Note: the PDK is modified. The flow below ran on ASAP7 with modified .lib files, in which the cells' delays, pin capacitances and power were randomly rescaled. The results are therefore not those of the original ASAP7. The other PDK files (.lef, .gds, wire RC) are unchanged.

**config.mk**
```make
export PLATFORM = asap7
export DESIGN_NAME = pcs_descrambler
export DESIGN_NICKNAME = d
export VERILOG_FILES = /design/src/rtl/pcs_descrambler.sv
export SDC_FILE = /design/constraint.sdc
export NUM_CORES = 1
export LEC_CHECK = 0
export BUFFER_PORTS_ARGS = -buffer_cell BUFx2_ASAP7_75t_R
export CORE_ASPECT_RATIO = 0.75
export CORE_MARGIN = 1
export CORE_UTILIZATION = 58
export CORNER = WC
export CTS_CLUSTER_DIAMETER = 8
export CTS_CLUSTER_SIZE = 30
export DETAILED_ROUTE_END_ITERATION = 10
export GPL_TIMING_DRIVEN = 0
export MAX_ROUTING_LAYER = M5
export PLACE_DENSITY = 0.83
export SYNTH_ARGS = -nofsm -noshare
export SYNTH_HDL_FRONTEND = slang
export SYNTH_SLANG_ARGS = --single-unit
export WC_NLDM_LIB_FILES = /design/modified/asap7sc7p5t_AO_RVT_SS_nldm_211120.lib /design/modified/asap7sc7p5t_INVBUF_RVT_SS_nldm_220122.lib /design/modified/asap7sc7p5t_OA_RVT_SS_nldm_211120.lib /design/modified/asap7sc7p5t_SIMPLE_RVT_SS_nldm_211120.lib /design/modified/asap7sc7p5t_SEQ_RVT_SS_nldm_220123.lib
```
**constraint.sdc**
```tcl
# times in ps, capacitances in fF
create_clock -name clk -period 400 [get_ports clk]
set_input_delay 80 -clock clk [delete_from_list [all_inputs] [get_ports clk]]
set_output_delay 80 -clock clk [all_outputs]
set_load 3 [all_outputs]
```
**src/rtl/pcs_descrambler.sv**
```systemverilog
`default_nettype none
//==============================================================================
// Module      : pcs_descrambler
// Description : 10GBASE-R receive self-synchronizing descrambler, G(x) = 1 + x^39 + x^58
// Revision    : 1.0 - initial release
//==============================================================================
module pcs_descrambler #(
   parameter int PCS_DATA_WIDTH = 64
) (
   input  logic                      clk,
   input  logic                      rst,
   input  logic [PCS_DATA_WIDTH-1:0] in_data,
   input  logic                      in_data_valid,
   output logic [PCS_DATA_WIDTH-1:0] out_data,
   output logic                      out_data_valid
);

   localparam int c_STATE_WIDTH = 58;
   localparam int c_TAP         = 39;
   localparam int c_MID_OFFSET  = c_STATE_WIDTH - c_TAP;
   localparam int c_X_WIDTH     = PCS_DATA_WIDTH + c_STATE_WIDTH;

   if (PCS_DATA_WIDTH != 64) begin : g_width_check
      $error("pcs_descrambler: PCS_DATA_WIDTH must be 64");
   end

   logic [c_STATE_WIDTH-1:0]  r_state;
   logic [PCS_DATA_WIDTH-1:0] r_out_data;
   logic                      r_out_data_valid;
   logic [c_X_WIDTH-1:0]      w_x;
   logic [PCS_DATA_WIDTH-1:0] w_descrambled;

   // History sits below the new word so bit i sees r(n), r(n-39), r(n-58) at fixed offsets.
   assign w_x = {in_data, r_state};

   for (genvar i = 0; i < PCS_DATA_WIDTH; i++) begin : g_bit
      assign w_descrambled[i] = w_x[i+c_STATE_WIDTH] ^ w_x[i+c_MID_OFFSET] ^ w_x[i];
   end

   always_ff @(posedge clk) begin
      if (rst) begin
         r_state          <= '0;
         r_out_data       <= '0;
         r_out_data_valid <= 1'b0;
      end else begin
         r_out_data_valid <= in_data_valid;
         if (in_data_valid) begin
            // Keep the received (scrambled) bits so the descrambler resynchronizes on its own.
            r_state    <= in_data[PCS_DATA_WIDTH-1 -: c_STATE_WIDTH];
            r_out_data <= w_descrambled;
         end
      end
   end

   assign out_data       = r_out_data;
   assign out_data_valid = r_out_data_valid;

endmodule
`default_nettype wire

```
**asap7_excerpts/config.mk**
```make
# Excerpt of asap7/config.mk
# The design's config.mk overrides what is set with ?=.
export DONT_USE_CELLS          = *x1p*_ASAP7* *xp*_ASAP7*
export DONT_USE_CELLS          += SDF* ICG*
export IO_PLACER_H             ?= M4
export IO_PLACER_V             ?= M5
export MIN_ROUTING_LAYER       ?= M2
export MIN_CLK_ROUTING_LAYER   ?= M4
export MAX_ROUTING_LAYER       ?= M7
```
**asap7_excerpts/tech.lef**
```lef
# Excerpt of asap7/lef/asap7_tech_1x_201209.lef
LAYER M1
  TYPE ROUTING ;
  DIRECTION VERTICAL ;
  PITCH 0.036 ;
  WIDTH 0.018 ;
END M1
LAYER M2
  TYPE ROUTING ;
  DIRECTION HORIZONTAL ;
  WIDTH 0.018 ;
  PITCH 0.045 0.036 ;
END M2
LAYER M3
  TYPE ROUTING ;
  DIRECTION VERTICAL ;
  PITCH 0.036 ;
  WIDTH 0.018 ;
END M3
LAYER M4
  TYPE ROUTING ;
  DIRECTION HORIZONTAL ;
  PITCH 0.048 ;
  WIDTH 0.024 ;
END M4
LAYER M5
  TYPE ROUTING ;
  DIRECTION VERTICAL ;
  PITCH 0.048 ;
  WIDTH 0.024 ;
END M5
LAYER M6
  TYPE ROUTING ;
  DIRECTION HORIZONTAL ;
  PITCH 0.064 ;
  WIDTH 0.032 ;
END M6
LAYER M7
  TYPE ROUTING ;
  DIRECTION VERTICAL ;
  PITCH 0.064 ;
  WIDTH 0.032 ;
  TYPE ROUTING ;
  DIRECTION VERTICAL ;
END M7
# Excerpt of asap7/lef/asap7sc7p5t_28_R_1x_220121a.lef
SITE asap7sc7p5t
  CLASS CORE ;
  SIZE 0.054 BY 0.270 ;
END asap7sc7p5t
```
**asap7_excerpts/setRC.tcl**
```tcl
# Excerpt of asap7/setRC.tcl
# Resistance in kohm and capacitance in fF, per um of wire. Final timing uses extracted values instead.
set_layer_rc -layer M2 -resistance 4.62311E-02 -capacitance 1.84542E-01
set_layer_rc -layer M3 -resistance 3.63251E-02 -capacitance 1.53955E-01
set_layer_rc -layer M4 -resistance 2.03083E-02 -capacitance 1.89434E-01
set_layer_rc -layer M5 -resistance 1.93005E-02 -capacitance 1.71593E-01
set_layer_rc -layer M6 -resistance 1.18619E-02 -capacitance 1.76146E-01
set_layer_rc -layer M7 -resistance 1.25311E-02 -capacitance 1.47030E-01
set_wire_rc -signal -resistance 3.23151E-02 -capacitance 1.73323E-01
set_wire_rc -clock -resistance 5.13971E-02 -capacitance 1.44549E-01
```
**asap7_excerpts/modified/cells.lib**
```liberty
/* modified .lib: these are not the original PDK's values */
/* Excerpt of the modified library that the flow read. It holds, for a selection of cell families,
   the type with the most instances after synthesis of run 1. It also covers part of the worst setup
   path after layout of run 1. Some of that path's arcs have their delay table, with only the index
   points near the path's slews and loads. Further tables are examples, with their first few index
   points only. All files have the units and conditions of the first. Everything else is left out.
   */
/* /design/modified/asap7sc7p5t_AO_RVT_SS_nldm_211120.lib (modified) */
library (asap7sc7p5t_AO_RVT_SS_nldm_211120) {
  delay_model : table_lookup;
  capacitive_load_unit (1,ff);
  leakage_power_unit : "1pW";
  time_unit : "1ps";
  voltage_unit : "1V";
  nom_voltage : 0.63;
  lu_table_template (delay_template_7x7_x1) {
    variable_1 : input_net_transition;
    variable_2 : total_output_net_capacitance;
  }
  cell (AOI21x1_ASAP7_75t_R) {
    area : 0.11664;
    leakage_power () {
      value : 1483.19;
    }
    pin (Y) {
      direction : output;
      function : "(!A1 * !B) + (!A2 * !B)";
      timing () {
        related_pin : "A1";
        timing_sense : negative_unate;
        timing_type : combinational;
        cell_rise (delay_template_7x7_x1) {
          index_1 ("5, 10");
          index_2 ("0.36, 0.72, 1.44");
          values ( \
            "16.8623, 20.3038, 26.9301", \
            "18.5268, 21.9933, 28.7155" \
          );
        }
      }
    }
    pin (A1) {
      direction : input;
      capacitance : 0.9368;
    }
    pin (A2) {
      direction : input;
      capacitance : 0.80567;
    }
    pin (B) {
      direction : input;
      capacitance : 0.970378;
    }
  }
}
/* /design/modified/asap7sc7p5t_INVBUF_RVT_SS_nldm_220122.lib (modified) */
library (asap7sc7p5t_INVBUF_RVT_SS_nldm_211120) {
  lu_table_template (delay_template_7x7_x1) {
    variable_1 : input_net_transition;
    variable_2 : total_output_net_capacitance;
  }
  cell (BUFx2_ASAP7_75t_R) {
    area : 0.0729;
    leakage_power () {
      value : 1376.71;
    }
    pin (Y) {
      direction : output;
      function : "A";
    }
    pin (A) {
      direction : input;
      capacitance : 0.59767;
    }
  }
  cell (BUFx3_ASAP7_75t_R) {
    area : 0.08748;
    pin (Y) {
      direction : output;
      function : "A";
      timing () {
        related_pin : "A";
        timing_sense : positive_unate;
        timing_type : combinational;
        cell_rise (delay_template_7x7_x1) {
          index_1 ("20, 40, 80");
          index_2 ("2.88, 5.76");
          values ( \
            "47.8595, 58.2364", \
            "58.3197, 68.65", \
            "73.599, 84.2022" \
          );
        }
      }
    }
    pin (A) {
      direction : input;
      capacitance : 0.693494;
    }
  }
  cell (INVx1_ASAP7_75t_R) {
    area : 0.04374;
    leakage_power () {
      value : 876.876;
    }
    pin (Y) {
      direction : output;
      function : "!A";
      timing () {
        related_pin : "A";
        timing_sense : negative_unate;
        timing_type : combinational;
        cell_rise (delay_template_7x7_x1) {
          index_1 ("20, 40, 80");
          index_2 ("0.72, 1.44");
          values ( \
            "13.9932, 18.4265", \
            "18.5543, 24.6801", \
            "24.5915, 33.1214" \
          );
        }
      }
    }
    pin (A) {
      direction : input;
      capacitance : 0.700307;
    }
  }
}
/* /design/modified/asap7sc7p5t_OA_RVT_SS_nldm_211120.lib (modified) */
library (asap7sc7p5t_OA_RVT_SS_nldm_211120) {
  lu_table_template (delay_template_7x7_x1) {
    variable_1 : input_net_transition;
    variable_2 : total_output_net_capacitance;
  }
  cell (OA21x2_ASAP7_75t_R) {
    area : 0.10206;
    leakage_power () {
      value : 1821.85;
    }
    pin (Y) {
      direction : output;
      function : "(A1 * B) + (A2 * B)";
      timing () {
        related_pin : "A1";
        timing_sense : positive_unate;
        timing_type : combinational;
        cell_rise (delay_template_7x7_x1) {
          index_1 ("5, 10, 20");
          index_2 ("1.44, 2.88, 5.76");
          values ( \
            "27.7815, 33.1195, 42.4365", \
            "29.1901, 34.5355, 43.8555", \
            "32.3662, 37.6861, 47.0132" \
          );
        }
      }
    }
    pin (A1) {
      direction : input;
      capacitance : 0.548915;
    }
    pin (A2) {
      direction : input;
      capacitance : 0.580929;
    }
    pin (B) {
      direction : input;
      capacitance : 0.568821;
    }
  }
}
/* /design/modified/asap7sc7p5t_SIMPLE_RVT_SS_nldm_211120.lib (modified) */
library (asap7sc7p5t_SIMPLE_RVT_SS_nldm_211120) {
  lu_table_template (delay_template_7x7_x1) {
    variable_1 : input_net_transition;
    variable_2 : total_output_net_capacitance;
  }
  power_lut_template (power_template_7x7_x1) {
    variable_1 : input_transition_time;
    variable_2 : total_output_net_capacitance;
  }
  cell (AND4x1_ASAP7_75t_R) {
    area : 0.10206;
    leakage_power () {
      value : 2061.27;
    }
    pin (Y) {
      direction : output;
      function : "(A * B * C * D)";
      timing () {
        related_pin : "A";
        timing_sense : positive_unate;
        timing_type : combinational;
        cell_rise (delay_template_7x7_x1) {
          index_1 ("5, 10, 20");
          index_2 ("0.72, 1.44");
          values ( \
            "36.4399, 42.4984", \
            "37.4057, 43.4426", \
            "39.5883, 45.6305" \
          );
        }
      }
    }
    pin (A) {
      direction : input;
      capacitance : 0.442449;
    }
    pin (B) {
      direction : input;
      capacitance : 0.408753;
    }
    pin (C) {
      direction : input;
      capacitance : 0.405847;
    }
    pin (D) {
      direction : input;
      capacitance : 0.421185;
    }
  }
  cell (NAND2x1_ASAP7_75t_R) {
    area : 0.08748;
    leakage_power () {
      value : 1050.5;
    }
    pin (Y) {
      direction : output;
      function : "(!A) + (!B)";
      timing () {
        related_pin : "A";
        timing_sense : negative_unate;
        timing_type : combinational;
        cell_rise (delay_template_7x7_x1) {
          index_1 ("5, 10");
          index_2 ("0.72, 1.44");
          values ( \
            "15.0962, 19.883", \
            "16.7544, 21.5823" \
          );
        }
      }
    }
    pin (A) {
      direction : input;
      capacitance : 1.10063;
    }
    pin (B) {
      direction : input;
      capacitance : 1.10009;
    }
  }
  cell (NOR2x1_ASAP7_75t_R) {
    area : 0.08748;
    leakage_power () {
      value : 1487.78;
    }
    pin (Y) {
      direction : output;
      function : "(!A * !B)";
      timing () {
        related_pin : "A";
        timing_sense : negative_unate;
        timing_type : combinational;
        cell_rise (delay_template_7x7_x1) {
          index_1 ("5, 10, 20");
          index_2 ("0.72, 1.44, 2.88");
          values ( \
            "18.6859, 24.917, 37.2433", \
            "20.8729, 27.1503, 39.5272", \
            "24.6589, 30.9832, 43.4354" \
          );
        }
      }
    }
    pin (A) {
      direction : input;
      capacitance : 0.770968;
    }
    pin (B) {
      direction : input;
      capacitance : 0.783636;
    }
  }
  cell (OR3x1_ASAP7_75t_R) {
    area : 0.08748;
    leakage_power () {
      value : 1826.64;
    }
    pin (Y) {
      direction : output;
      function : "(A) + (B) + (C)";
      timing () {
        related_pin : "A";
        timing_sense : positive_unate;
        timing_type : combinational;
        cell_rise (delay_template_7x7_x1) {
          index_1 ("5, 10, 20");
          index_2 ("0.72, 1.44, 2.88");
          values ( \
            "21.1759, 26.5405, 36.8202", \
            "23.0956, 28.4866, 38.8147", \
            "26.924, 32.2864, 42.4972" \
          );
        }
      }
      internal_power () {
        related_pin : "C";
        rise_power (power_template_7x7_x1) {
          index_1 ("5, 10, 20");
          index_2 ("0.72, 1.44");
          values ( \
            "0.139384, 0.144383", \
            "0.136598, 0.141599", \
            "0.129766, 0.133975" \
          );
        }
      }
    }
    pin (A) {
      direction : input;
      capacitance : 0.637048;
    }
    pin (B) {
      direction : input;
      capacitance : 0.592647;
    }
    pin (C) {
      direction : input;
      capacitance : 0.593252;
    }
  }
  cell (XOR2x2_ASAP7_75t_R) {
    area : 0.16038;
    leakage_power () {
      value : 2304.07;
    }
    pin (Y) {
      direction : output;
      function : "(A * !B) + (!A * B)";
      timing () {
        related_pin : "A";
        timing_sense : positive_unate;
        timing_type : combinational;
        when : "!B";
        cell_rise (delay_template_7x7_x1) {
          index_1 ("5, 10");
          index_2 ("1.44, 2.88, 5.76");
          values ( \
            "40.8197, 48.3646, 61.3644", \
            "42.6196, 50.1484, 63.139" \
          );
        }
      }
      internal_power () {
        related_pin : "B";
        when : "!A";
        rise_power (power_template_7x7_x1) {
          index_1 ("5, 10, 20");
          index_2 ("1.44, 2.88");
          values ( \
            "0.184714, 0.190363", \
            "0.18358, 0.189002", \
            "0.182047, 0.187253" \
          );
        }
      }
    }
    pin (A) {
      direction : input;
      capacitance : 0.923508;
    }
    pin (B) {
      direction : input;
      capacitance : 0.98226;
    }
  }
}
/* /design/modified/asap7sc7p5t_SEQ_RVT_SS_nldm_220123.lib (modified) */
library (asap7sc7p5t_SEQ_RVT_SS_nldm_220123) {
  lu_table_template (delay_template_7x7) {
    variable_1 : input_net_transition;
    variable_2 : total_output_net_capacitance;
  }
  power_lut_template (passive_power_template_7x1) {
    variable_1 : input_transition_time;
  }
  cell (DFFHQNx1_ASAP7_75t_R) {
    area : 0.2916;
    leakage_power () {
      value : 3809.37;
    }
    pin (QN) {
      direction : output;
      function : "IQN";
      timing () {
        related_pin : "CLK";
        timing_sense : non_unate;
        timing_type : rising_edge;
        cell_fall (delay_template_7x7) {
          index_1 ("10, 20, 40, 80");
          index_2 ("1.44, 2.88");
          values ( \
            "104.359, 121.639", \
            "109.136, 126.404", \
            "118.149, 135.42", \
            "132.181, 149.445" \
          );
        }
      }
    }
    pin (CLK) {
      direction : input;
      capacitance : 0.464504;
      internal_power () {
        when : "(!D * !QN)";
        fall_power (passive_power_template_7x1) {
          index_1 ("5, 10, 20");
          values ( \
            "0.518997, 0.516579, 0.511867" \
          );
        }
      }
    }
    pin (D) {
      direction : input;
      capacitance : 0.545715;
    }
    ff (IQN,IQNN) {
      clocked_on : "CLK";
      next_state : "!D";
    }
  }
}
```
The following results are with the modified .lib, not the original.
Cells and area after synthesis of run 1, for the excerpt's cell types
{ "synth_cells_by_type": {"columns": ["cell_type", "count", "area_um2"], "rows": [
  ["DFFHQNx1", 123, 35.867],
  ["INVx1", 108, 4.724],
  ["OR3x1", 90, 7.873],
  ["NAND2x1", 74, 6.474],
  ["XOR2x2", 64, 10.264],
  ["OA21x2", 62, 6.328],
  ["BUFx2", 30, 2.187],
  ["NOR2x1", 24, 2.100],
  ["AND4x1", 21, 2.143],
  ["BUFx3", 13, 1.137],
  ["AOI21x1", 5, 0.583],
  ["types not in the excerpt (11)", 157, 22.045],
  ["all cells", 771, 101.725]
]} }

Cell delays on the worst setup path of the routed design of run 1
Loads are pin plus wire capacitance. Wire resistance can move a delay away from a plain table lookup.
{ "layout_path_start": {"kind": "register to output", "launch_clock_arrival_ps": 220.7} }
{ "layout_arcs": {"columns": ["cell_type", "arc", "edge_in_out", "input_wire_delay_ps", "input_slew_ps", "output_load_fF", "cell_delay_ps", "t_out_ps"], "rows": [
  ["DFFHQNx1", "CLK to QN", "rise to fall", 0.0, 38.8, 2.81, 133.8, 354.5],
  ["INVx1", "A to Y", "fall to rise", 0.5, 72.0, 0.78, 24.1, 379.0],
  ["BUFx3", "A to Y", "rise to rise", 0.1, 28.5, 3.13, 53.1, 432.2]
]} }
{ "layout_capture": {"arrival_time_ps": 432.5, "required_time_ps": 320.0, "path_slack_ps": -112.5} }

The following results are with the modified .lib, not the original.
==> out/metrics.csv, run 1 <==
stage;metric;value;unit
global_routing;largest net degree at the start of global routing;17;
worst_setup_path;cell count of the worst reg-to-reg path;3;
status;failing checks;negative setup slack;
timing;Clock Skew;15.3;ps
synthesis;syn nets;838;
status;status;complete, but fails checks;
floorplanning;Ports;132;
synthesis;Synth area leader;DFFHQNx1;
global_routing;global-route wire length before repair;4.23;mm
cts;CTS Buf Count;17;
timing;Worst Tran Pin Value;163;ps
global_routing;vias in the first global route;7744;
worst_hold_path;HP Class;in2reg;
timing;RSZ-0062 raised after global routing;true;
cts;root buffer cell;BUFx4;
drt;DRC Markers;0;
final_layout;nets;1176;
final_layout;Inserted Diodes;0;
synthesis;Synth Instances;771;
floorplanning;Initial Util;0.589;
synthesis;Yosys top cell area share;0.353;
timing;final number of hold-violating endpoints;0;
synthesis;post-synthesis instance area;102;um2
placed_design;Buffers on Ports;129;
timing;Final Max Tran Viols;0;
job;MaxCap Viol Count;0;
synthesis;Seq cells post-synth;123;
cts;Reg clk slew, reported paths;39;ps
worst_setup_path;Critical path origin;out_data[18];
worst_setup_path;worst-path fanout max;2;
final_layout;total of fill cells in the finished design;674;
drt;DR iter-0 viols;198;
timing;setup TNS;-6229;ps
placed_design;hpwl dp;1.94;mm
cts;CTS HTree Levels;4;
worst_hold_path;hold path depth;5;
floorplanning;# rows;42;
final_layout;fin cells;1206;
cts;Bufs on Longest Clock Path;2;
worst_setup_path;critical setup path kind;reg2out;
cts;latest clock arrival within the worst-skew pair;224;ps
worst_setup_path;Worst Path Arrival;432;ps
floorplanning;die area;233;um2
timing;post-route worst setup slack;-112;ps
pwr;Clock Power Share;0.345;
worst_setup_path;crit start category;flip-flop;
synthesis;yosys warns;1;
timing;Fmax;1950;MHz
final_layout;layout cell share with drive strength beyond 1;0.545;
pwr;Pwr Density;7380;nW/um2
drt;drt wl/cell;2.45;um
synthesis;library cells used by synthesis;22;
pwr;Comb power frac;0.266;
worst_setup_path;CP required;320;ps
drt;Routed Antenna Nets;0;
global_routing;GRT Total Usage;0.192;
worst_setup_path;Critical Path Sink Type;output port;
timing;fin crit share;1.28;
pwr;maximum VDD drop;4060;uV
floorplanning;Placeable Area;173;um2
global_routing;GRT overflow;0;
placed_design;Placed Instances;984;
cts;CTS sink cnt;123;
pwr;Reg power frac;0.389;
placed_design;pre-CTS setup slack;-14.2;ps
worst_setup_path;RR Startpoint;r_state[33];
worst_setup_path;reg2reg setup slack;0.6;ps
final_layout;commonest non-fill, non-tap cell in the layout;BUFx2;
worst_hold_path;Hold Startpoint;in_data[14];
timing;final setup fails;65;
synthesis;Avg Cell Area, Syn;0.132;um2
floorplanning;die height;13.5;um
synthesis;Synth area leaders;DFFHQNx1 35%, XOR2x2 10%, OR3x1 7.7%;
pwr;Switching Share;0.265;
drt;routed via count;8630;
synthesis;Seq/Total Area, Yosys;0.353;
placed_design;gpl congestion;0.660;
drt;DR pass1 iterations;4;
pwr;P_sw;0.261;mW
drt;final wirelength;2.95;mm
floorplanning;Chip Width;17.3;um
final_layout;most frequent cells in the layout;285 x BUFx2, 119 x DFFHQNx1, 108 x INVx1, 90 x OR3x1, 74 x NAND2x1;
pwr;Internal;0.725;mW
worst_setup_path;r2r endpoint;out_data[14];
cts;CTS tree;built;
final_layout;synthesis-to-finish area growth;31.6;%
timing;min cycle time layout;512;ps
timing;relative slew slack;0.490;
pwr;leak pwr;1560;nW
worst_hold_path;hold path endpoint;out_data[14];
drt;vias per cell;7.16;
[stage by stage]
stage	area (um2)	hold slack, ps	power [mW]	utilization
2_1_floorplan	102	94.4	0.563	-
3_3_place_gp	114	129	0.613	0.658
3_5_place_dp	114	130	0.615	0.658
4_1_cts	132	0.484	0.971	0.762
5_1_grt	134	0.213	1.00	0.775
6_report	134	4.99	0.987	0.775
[how the worst max path moves through the flow]
stage,to,slack [ps],cells past startpoint
CTS,out_data[18],-110,2
global placement,out_data[19],-15,5
detailed placement,out_data[21],-14,5
finish,out_data[18],-112,2
global route,out_data[18],-123,2
floorplan,out_data[12],25,5
[timing repair]
action                                 CTS  global route
setup endpoints to repair               70            68
setup buffers                           22            19
resized for setup                       71             3
pin swaps                                0             0
endpoints found under the hold margin  116            11
hold buffers                           138            11
[worst max-delay path, cell delays in order (launching register included)]
cell      delay (ps)
DFFHQNx1         134
INVx1             24
BUFx3             53
[cells in the mapped netlist]
| cell | n |
|---|---|
| DFFHQNx1 | 123 |
| INVx1 | 108 |
| OR3x1 | 90 |
| NAND2x1 | 74 |
| XOR2x2 | 64 |
| OA21x2 | 62 |
| XNOR2x2 | 43 |
| BUFx2 | 30 |
| OA211x2 | 29 |
| NAND3x1 | 24 |
| NOR2x1 | 24 |
| OR4x1 | 24 |
| AND4x1 | 21 |
| NOR3x1 | 21 |
| BUFx3 | 13 |
| BUFx6f | 6 |
| AOI21x1 | 5 |
| OR2x2 | 5 |
| BUFx12f | 2 |
| AND2x2 | 1 |
| BUFx4f | 1 |
| INVx2 | 1 |
[flip-flops by register name, summed over array words and instances (netlist names)]
name            count
r_state            58
out_data           64
out_data_valid      1
[cells by family after synthesis]
group	after synthesis	share of synthesized area
flops	123	0.353
xor+xnor	107	0.169
compound gates	96	0.101
buf+inv	161	0.0946
simple gates	284	0.283
[per-layer routing]
layer | wire, um | global-route usage | vias to the layer above
M1 | - | - | 3189
M2 | 1020 | 0.332 | 4508
M3 | 1420 | 0.298 | 801
M4 | 411 | 0.0470 | 132
M5 | 102 | 0.0432 | 0
M6 | 0 | - | 0
M7 | 0 | - | -
[power groups by stage]
stage | clock network (mW) | logic (mW) | registers [mW]
5_1_grt | 0.350 | 0.269 | 0.384
4_1_cts | 0.337 | 0.251 | 0.383
6_report | 0.341 | 0.263 | 0.384
3_5_place_dp | 0 | 0.219 | 0.396
2_1_floorplan | 0 | 0.172 | 0.391
3_3_place_gp | 0 | 0.218 | 0.396
[final cells by class]
cell class | instances | area [um2] | area share
multi-input combinational | 487 | 56.2 | 0.420
clock inverter | 9 | 0.627 | 0.00468
clock buffer | 23 | 4.49 | 0.0336
sequential | 123 | 35.9 | 0.268
tap | 84 | 2.45 | 0.0183
buffer | 52 | 4.84 | 0.0362
inverter | 109 | 4.78 | 0.0357
timing repair buffer | 319 | 24.5 | 0.183
No activity file was read; power rests on OpenSTA's default activity.
==> run 2: changes to the inputs <==
==> constraint.sdc (replaced) <==
# times in ps, capacitances in fF
create_clock -name clk -period 560 [get_ports clk]
set_input_delay 112 -clock clk [delete_from_list [all_inputs] [get_ports clk]]
set_output_delay 112 -clock clk [all_outputs]
set_load 3 [all_outputs]
The following results are with the modified .lib, not the original.
==> run 2 against run 1 <==
Effect of this change: the flow now finishes without violations; critical path type unchanged; non-clock buffer count fell by 71; sequential power fell by 29%; final cell count fell by 5.9%; critical endpoint is now out_data[24]; clock-buffer cell count did not move; combinational power fell by 35%; sequential cell count did not move; clock skew rose by 0.69 ps; power fell by 30%; worst setup slack improved by 120 ps; clock power fell by 29%; final area fell by 4.8%; core utilization fell by 3.7 points.
==> out/metrics.csv, run 2 (same netlist as run 1, synthesis figures left out) <==
stage;metric;value;unit;change
placed_design;gpl congestion;0.660;;unchanged
timing;Worst Tran Pin Value;167;ps;was 163 ps
worst_setup_path;Worst Path Arrival;437;ps;was 432 ps
worst_setup_path;cell count of the worst reg-to-reg path;3;;unchanged
cts;CTS sink cnt;123;;unchanged
timing;fin crit share;0.981;;
drt;routed via count;8251;;was 8630
global_routing;GRT overflow;0;;unchanged
cts;CTS Buf Count;17;;unchanged
worst_setup_path;critical setup path kind;reg2out;;unchanged
drt;drt wl/cell;2.42;um;was 2.45 um
worst_hold_path;Hold Startpoint;in_data[60];;was in_data[14]
timing;final setup fails;0;;was 65
final_layout;synthesis-to-finish area growth;25.2;%;was 31.6%
global_routing;vias in the first global route;7463;;was 7744
timing;Final Max Tran Viols;0;;unchanged
cts;CTS HTree Levels;4;;unchanged
drt;final wirelength;2.75;mm;was 2.95 mm
floorplanning;Chip Width;17.3;um;unchanged
cts;CTS tree;built;;unchanged
pwr;Pwr Density;5390;nW/um2;was 7380 nW/um2
worst_setup_path;r2r endpoint;out_data[7];;was out_data[14]
drt;DR pass1 iterations;6;;was 4
worst_hold_path;hold path depth;5;;unchanged
pwr;final total power;0.687;mW;was 0.987 mW
job;MaxCap Viol Count;0;;unchanged
global_routing;largest net degree at the start of global routing;17;;unchanged
final_layout;nets;1105;;was 1176
floorplanning;die area;233;um2;unchanged
floorplanning;# rows;42;;unchanged
timing;final hold slack;5.85;ps;was 4.99 ps
global_routing;GRT Total Usage;0.185;;was 0.192
drt;vias per cell;7.27;;was 7.16
floorplanning;Ports;132;;unchanged
placed_design;hpwl dp;1.94;mm;unchanged
worst_setup_path;CP required;448;ps;was 320 ps
placed_design;Buffers on Ports;129;;unchanged
timing;final number of hold-violating endpoints;0;;unchanged
cts;Reg clk slew, reported paths;41;ps;was 39 ps
worst_setup_path;reg2reg setup slack;144;ps;was 0.6 ps
final_layout;Inserted Diodes;0;;unchanged
timing;relative slew slack;0.477;;was 0.490
final_layout;max reg flops;64;;unchanged
drt;DR iter-0 viols;150;;was 198
placed_design;pre-CTS setup slack;114;ps;was -14.2 ps
worst_hold_path;HP Class;in2reg;;unchanged
timing;min cycle time layout;549;ps;
worst_setup_path;RR Startpoint;r_state[26];;was r_state[33]
timing;post-route worst setup slack;10.8;ps;was -112 ps
floorplanning;die height;13.5;um;unchanged
timing;Fmax;1820;MHz;
cts;Bufs on Longest Clock Path;2;;unchanged
timing;RSZ-0062 raised after global routing;false;;was true
final_layout;layout cell share with drive strength beyond 1;0.511;;was 0.545
final_layout;commonest non-fill, non-tap cell in the layout;BUFx2;;unchanged
worst_setup_path;crit start category;flip-flop;;unchanged
worst_setup_path;Critical Path Sink Type;output port;;unchanged
cts;Post-CTS Setup Inserts;0;;was 22
pwr;maximum VDD drop;2980;uV;was 4060 uV
cts;latest clock arrival within the worst-skew pair;224;ps;about the same
floorplanning;Initial Util;0.589;;unchanged
pwr;leak pwr;1460;nW;was 1560 nW
final_layout;final instance area;127;um2;was 134 um2
drt;Routed Antenna Nets;0;;unchanged
timing;Clock Skew;16.0;ps;was 15.3 ps
placed_design;Cell Area, Placed;114;um2;unchanged
timing;setup TNS;0;ps;was -6229 ps
floorplanning;Placeable Area;173;um2;unchanged
final_layout;most frequent cells in the layout;277 x BUFx2, 123 x DFFHQNx1, 108 x INVx1, 90 x OR3x1, 74 x NAND2x1;;was 285 x BUFx2, 119 x DFFHQNx1, 108 x INVx1, 90 x OR3x1, 74 x NAND2x1
status;status;finished clean;;was complete, but fails checks
drt;DRC Markers;0;;unchanged
global_routing;global-route wire length before repair;4.04;mm;was 4.23 mm
worst_hold_path;hold path endpoint;out_data[60];;was out_data[14]
cts;root buffer cell;BUFx4;;unchanged
worst_setup_path;worst-path fanout max;2;;unchanged
==> run 2: cell types whose count changed in the layout (fill, tap and decap cells not counted) <==
cell	before	now
BUFx3	73	15
BUFx2	285	277
BUFx6f	11	6
DFFHQNx1	119	123
DFFHQNx2	4	0
==> run 2: what timing repair did <==
| action | in CTS | in global routing |
|---|---|---|
| endpoints found under the hold margin | 98 | 1 |
| hold buffers | 118 | 1 |
| endpoints found under the setup margin | 0 | 2 |
| gates resized for setup | 0 | 2 |
==> run 2: critical path: stages (launching register included) <==
cell,delay [ps]
DFFHQNx1,130
INVx1,23
BUFx2,60
==> run 2: through the flow <==
| step | utilization | cells |
|---|---|---|
| 6_report | 0.738 | 1135 |
| 5_1_grt | 0.738 | 1135 |
| 4_1_cts | 0.737 | 1134 |
| 3_5_place_dp | 0.658 | 984 |
| 3_3_place_gp | 0.658 | 984 |
| 2_1_floorplan | - | 771 |
==> run 2: per-layer routing <==
metal	global-route usage	routed length, um	up-vias
M5	0.0378	96	0
M4	0.0510	382	127
M2	0.326	993	4334
M1	-	-	3047
M7	-	0	-
M3	0.278	1280	743
M6	-	0	0
==> run 2: how the worst max path moves through the flow <==
stage / startpoint / endpoint / slack, ps
after global routing: out_data[23] / out_data[23] / 1
final: out_data[24] / out_data[24] / 11
after CTS: out_data[18] / out_data[18] / 12
after global placement: rst / out_data[19] / 113
after detailed placement: rst / out_data[21] / 114
after floorplan: rst / out_data[12] / 153
==> run 2: final cells by class <==
| class | instances | area (um2) |
|---|---|---|
| multi-input combinational | 487 | 56.2 |
| fill | 753 | 45.3 |
| timing repair buffer | 248 | 18.1 |
| tap | 84 | 2.45 |
| sequential | 123 | 35.9 |
| clock inverter | 9 | 0.627 |
| inverter | 109 | 4.78 |
| buffer | 52 | 4.84 |
| clock buffer | 23 | 4.49 |
==> run 2: report_power, final <==
| part | internal, mW | switching (mW) |
|---|---|---|
| clock | 0.148 | 0.0937 |
| combinational | 0.101 | 0.0696 |
| sequential | 0.257 | 0.0168 |
| total | 0.506 | 0.180 |
==> run 3: changes to the inputs <==
--- a/config.mk
+++ b/config.mk
@@ -14,7 +14,6 @@
 export CTS_CLUSTER_SIZE = 30
 export DETAILED_ROUTE_END_ITERATION = 10
 export GPL_TIMING_DRIVEN = 0
-export MAX_ROUTING_LAYER = M5
 export PLACE_DENSITY = 0.83
 export SYNTH_ARGS = -nofsm -noshare
 export SYNTH_HDL_FRONTEND = slang
The following results are with the modified .lib, not the original.
==> run 3 against run 2 <==
Effect of this change: clock skew decreased by 0.60 ps; worst hold slack improved by 1.3 ps; worst setup slack got worse by 0.67 ps; clock power about the same; maximum frequency decreased by 0.12%; critical path type unchanged; largest cell class unchanged; largest power group unchanged.
==> out/metrics.csv, run 3 (same netlist as run 1, synthesis figures left out) <==
stage;metric;value;unit;change
global_routing;M3 global-route usage;0.276;;was 0.278
drt;vias per cell;7.32;;was 7.27
pwr;Internal;0.506;mW;about the same
drt;DR pass1 iterations;4;;was 6
timing;relative slew slack;0.481;;was 0.477
placed_design;Placed Instances;984;;unchanged
timing;Fmax;1820;MHz;about the same
timing;Final Max Tran Viols;0;;unchanged
worst_setup_path;Critical path origin;out_data[24];;unchanged
drt;final wirelength;2.75;mm;about the same
worst_setup_path;crit start category;flip-flop;;unchanged
cts;CTS Buf Count;17;;unchanged
placed_design;pre-CTS setup slack;114;ps;about the same
timing;min cycle time layout;550;ps;was 549 ps
global_routing;grt peak-use layer;M2;;unchanged
timing;RSZ-0062 raised after global routing;false;;unchanged
pwr;Reg power frac;0.399;;about the same
worst_setup_path;peak per-stage delay on the critical path;130;ps;about the same
worst_hold_path;Hold Startpoint;in_data[60];;unchanged
final_layout;commonest non-fill, non-tap cell in the layout;BUFx2;;unchanged
drt;Routed Antenna Nets;0;;unchanged
worst_setup_path;CP required;448;ps;about the same
global_routing;largest net degree at the start of global routing;17;;unchanged
global_routing;GRT Total Usage;0.142;;was 0.185
timing;Worst Tran Pin Value;166;ps;was 167 ps
worst_setup_path;Critical Path Sink Type;output port;;unchanged
floorplanning;Chip Width;17.3;um;unchanged
timing;Clock Skew;15.4;ps;was 16.0 ps
drt;DRC Markers;0;;unchanged
drt;drt wl/cell;2.42;um;about the same
global_routing;grt M4 use;0.0495;;was 0.0510
floorplanning;die area;233;um2;unchanged
worst_setup_path;crit-path cells;INVx1, BUFx2;;unchanged
final_layout;most frequent cells in the layout;277 x BUFx2, 123 x DFFHQNx1, 108 x INVx1, 90 x OR3x1, 74 x NAND2x1;;unchanged
pwr;Pwr Density;5390;nW/um2;about the same
drt;DR iter-0 viols;187;;was 150
timing;post-route worst setup slack;10.2;ps;was 10.8 ps
final_layout;max reg flops;64;;unchanged
pwr;leak pwr;1460;nW;unchanged
cts;root buffer cell;BUFx4;;unchanged
worst_setup_path;reg2reg setup slack;144;ps;about the same
floorplanning;Initial Util;0.589;;unchanged
cts;Reg clk slew, reported paths;41;ps;about the same
global_routing;GRT overflow;0;;unchanged
global_routing;global-route wire length before repair;4.03;mm;was 4.04 mm
timing;final number of hold-violating endpoints;0;;unchanged
floorplanning;# rows;42;;unchanged
drt;routed via count;8309;;was 8251
cts;CTS sink cnt;123;;unchanged
placed_design;gpl congestion;0.602;;was 0.660
final_layout;utilization after layout;0.738;;unchanged
floorplanning;die height;13.5;um;unchanged
job;MaxCap Viol Count;0;;unchanged
worst_hold_path;HP Class;in2reg;;unchanged
pwr;final total power;0.687;mW;about the same
placed_design;Buffers on Ports;129;;unchanged
final_layout;layout cell share with drive strength beyond 1;0.511;;unchanged
final_layout;Inserted Diodes;0;;unchanged
pwr;Switching Share;0.262;;about the same
global_routing;vias in the first global route;7535;;was 7463
worst_setup_path;Slowest cell on crit path;DFFHQNx1;;unchanged
worst_setup_path;RR Startpoint;r_state[26];;unchanged
worst_setup_path;critical setup path kind;reg2out;;unchanged
timing;fin crit share;0.982;;was 0.981
pwr;P_sw;0.180;mW;about the same
cts;CTS tree;built;;unchanged
pwr;Clock Power Share;0.352;;about the same
status;status;finished clean;;unchanged
cts;CTS HTree Levels;4;;unchanged
timing;final setup fails;0;;unchanged
cts;Bufs on Longest Clock Path;2;;unchanged
final_layout;total of fill cells in the finished design;753;;unchanged
global_routing;GR Layer Usage M2;0.328;;was 0.326
final_layout;nets;1105;;unchanged
final_layout;fin cells;1135;;unchanged
cts;latest clock arrival within the worst-skew pair;223;ps;was 224 ps
floorplanning;Ports;132;;unchanged
worst_setup_path;worst-path fanout max;2;;unchanged
pwr;maximum VDD drop;2990;uV;was 2980 uV
pwr;Comb power frac;0.249;;was 0.250
placed_design;hpwl dp;1.94;mm;unchanged
timing;setup TNS;0;ps;unchanged
floorplanning;Placeable Area;173;um2;unchanged
final_layout;synthesis-to-finish area growth;25.2;%;unchanged
worst_setup_path;Worst Path Arrival;438;ps;was 437 ps
run 3: cell counts in the layout (fill, tap and decap cells not counted):
Identical to the previous run, type by type.
run 3: area by class of cell:
class / count / area, um2 / area share
multi-input cells: 487 / 56.2 / 0.441
flip-flops and latches: 123 / 35.9 / 0.282
repair buffers: 248 / 18.1 / 0.142
plain buffers: 52 / 4.84 / 0.0380
inverters: 109 / 4.78 / 0.0375
clock buffers: 23 / 4.49 / 0.0352
well taps: 84 / 2.45 / 0.0192
clock inverters: 9 / 0.627 / 0.00492
run 3: through the flow:
step	cell area, um2	hold WS (ps)
CTS	127	2.27
floorplan	102	126
finish	127	7.13
global placement	114	129
global route	127	0.696
detailed placement	114	130
run 3: routing by layer:
metal  part of all wire  vias to the layer above  wire (um)
M1                    -                     3047          -
M2                 0.35                     4308        956
M6               0.0029                        0          8
M7                    0                        -          0
M4                 0.15                      120        412
M3                 0.46                      826       1280
M5                0.036                        8         99
run 3: repair_timing:
action,4_1_cts,5_1_grt
setup buffers,0,0
gates resized for setup,0,2
hold endpoints to repair,98,1
endpoints found under the setup margin,0,2
hold buffers,118,1
run 3: path summary, 6_finish.rpt:
check                                     to  cells past startpoint
worst max-delay path            out_data[24]                      2
worst min-delay path            out_data[60]                      5
worst max register to register   out_data[7]                      3
worst min register to register  out_data[15]                      2
run 3: worst max-delay path: cells and delay by family (launching register included):
family,cells,cell delay [ps]
buf+inv,2,83
flops,1,130
run 3: power by group through the flow:
stage	logic, mW	registers, mW	clock network (mW)
after detailed placement	0.157	0.283	0
after global routing	0.176	0.275	0.248
final	0.171	0.274	0.242
after floorplan	0.123	0.280	0
after CTS	0.169	0.273	0.241
after global placement	0.156	0.283	0
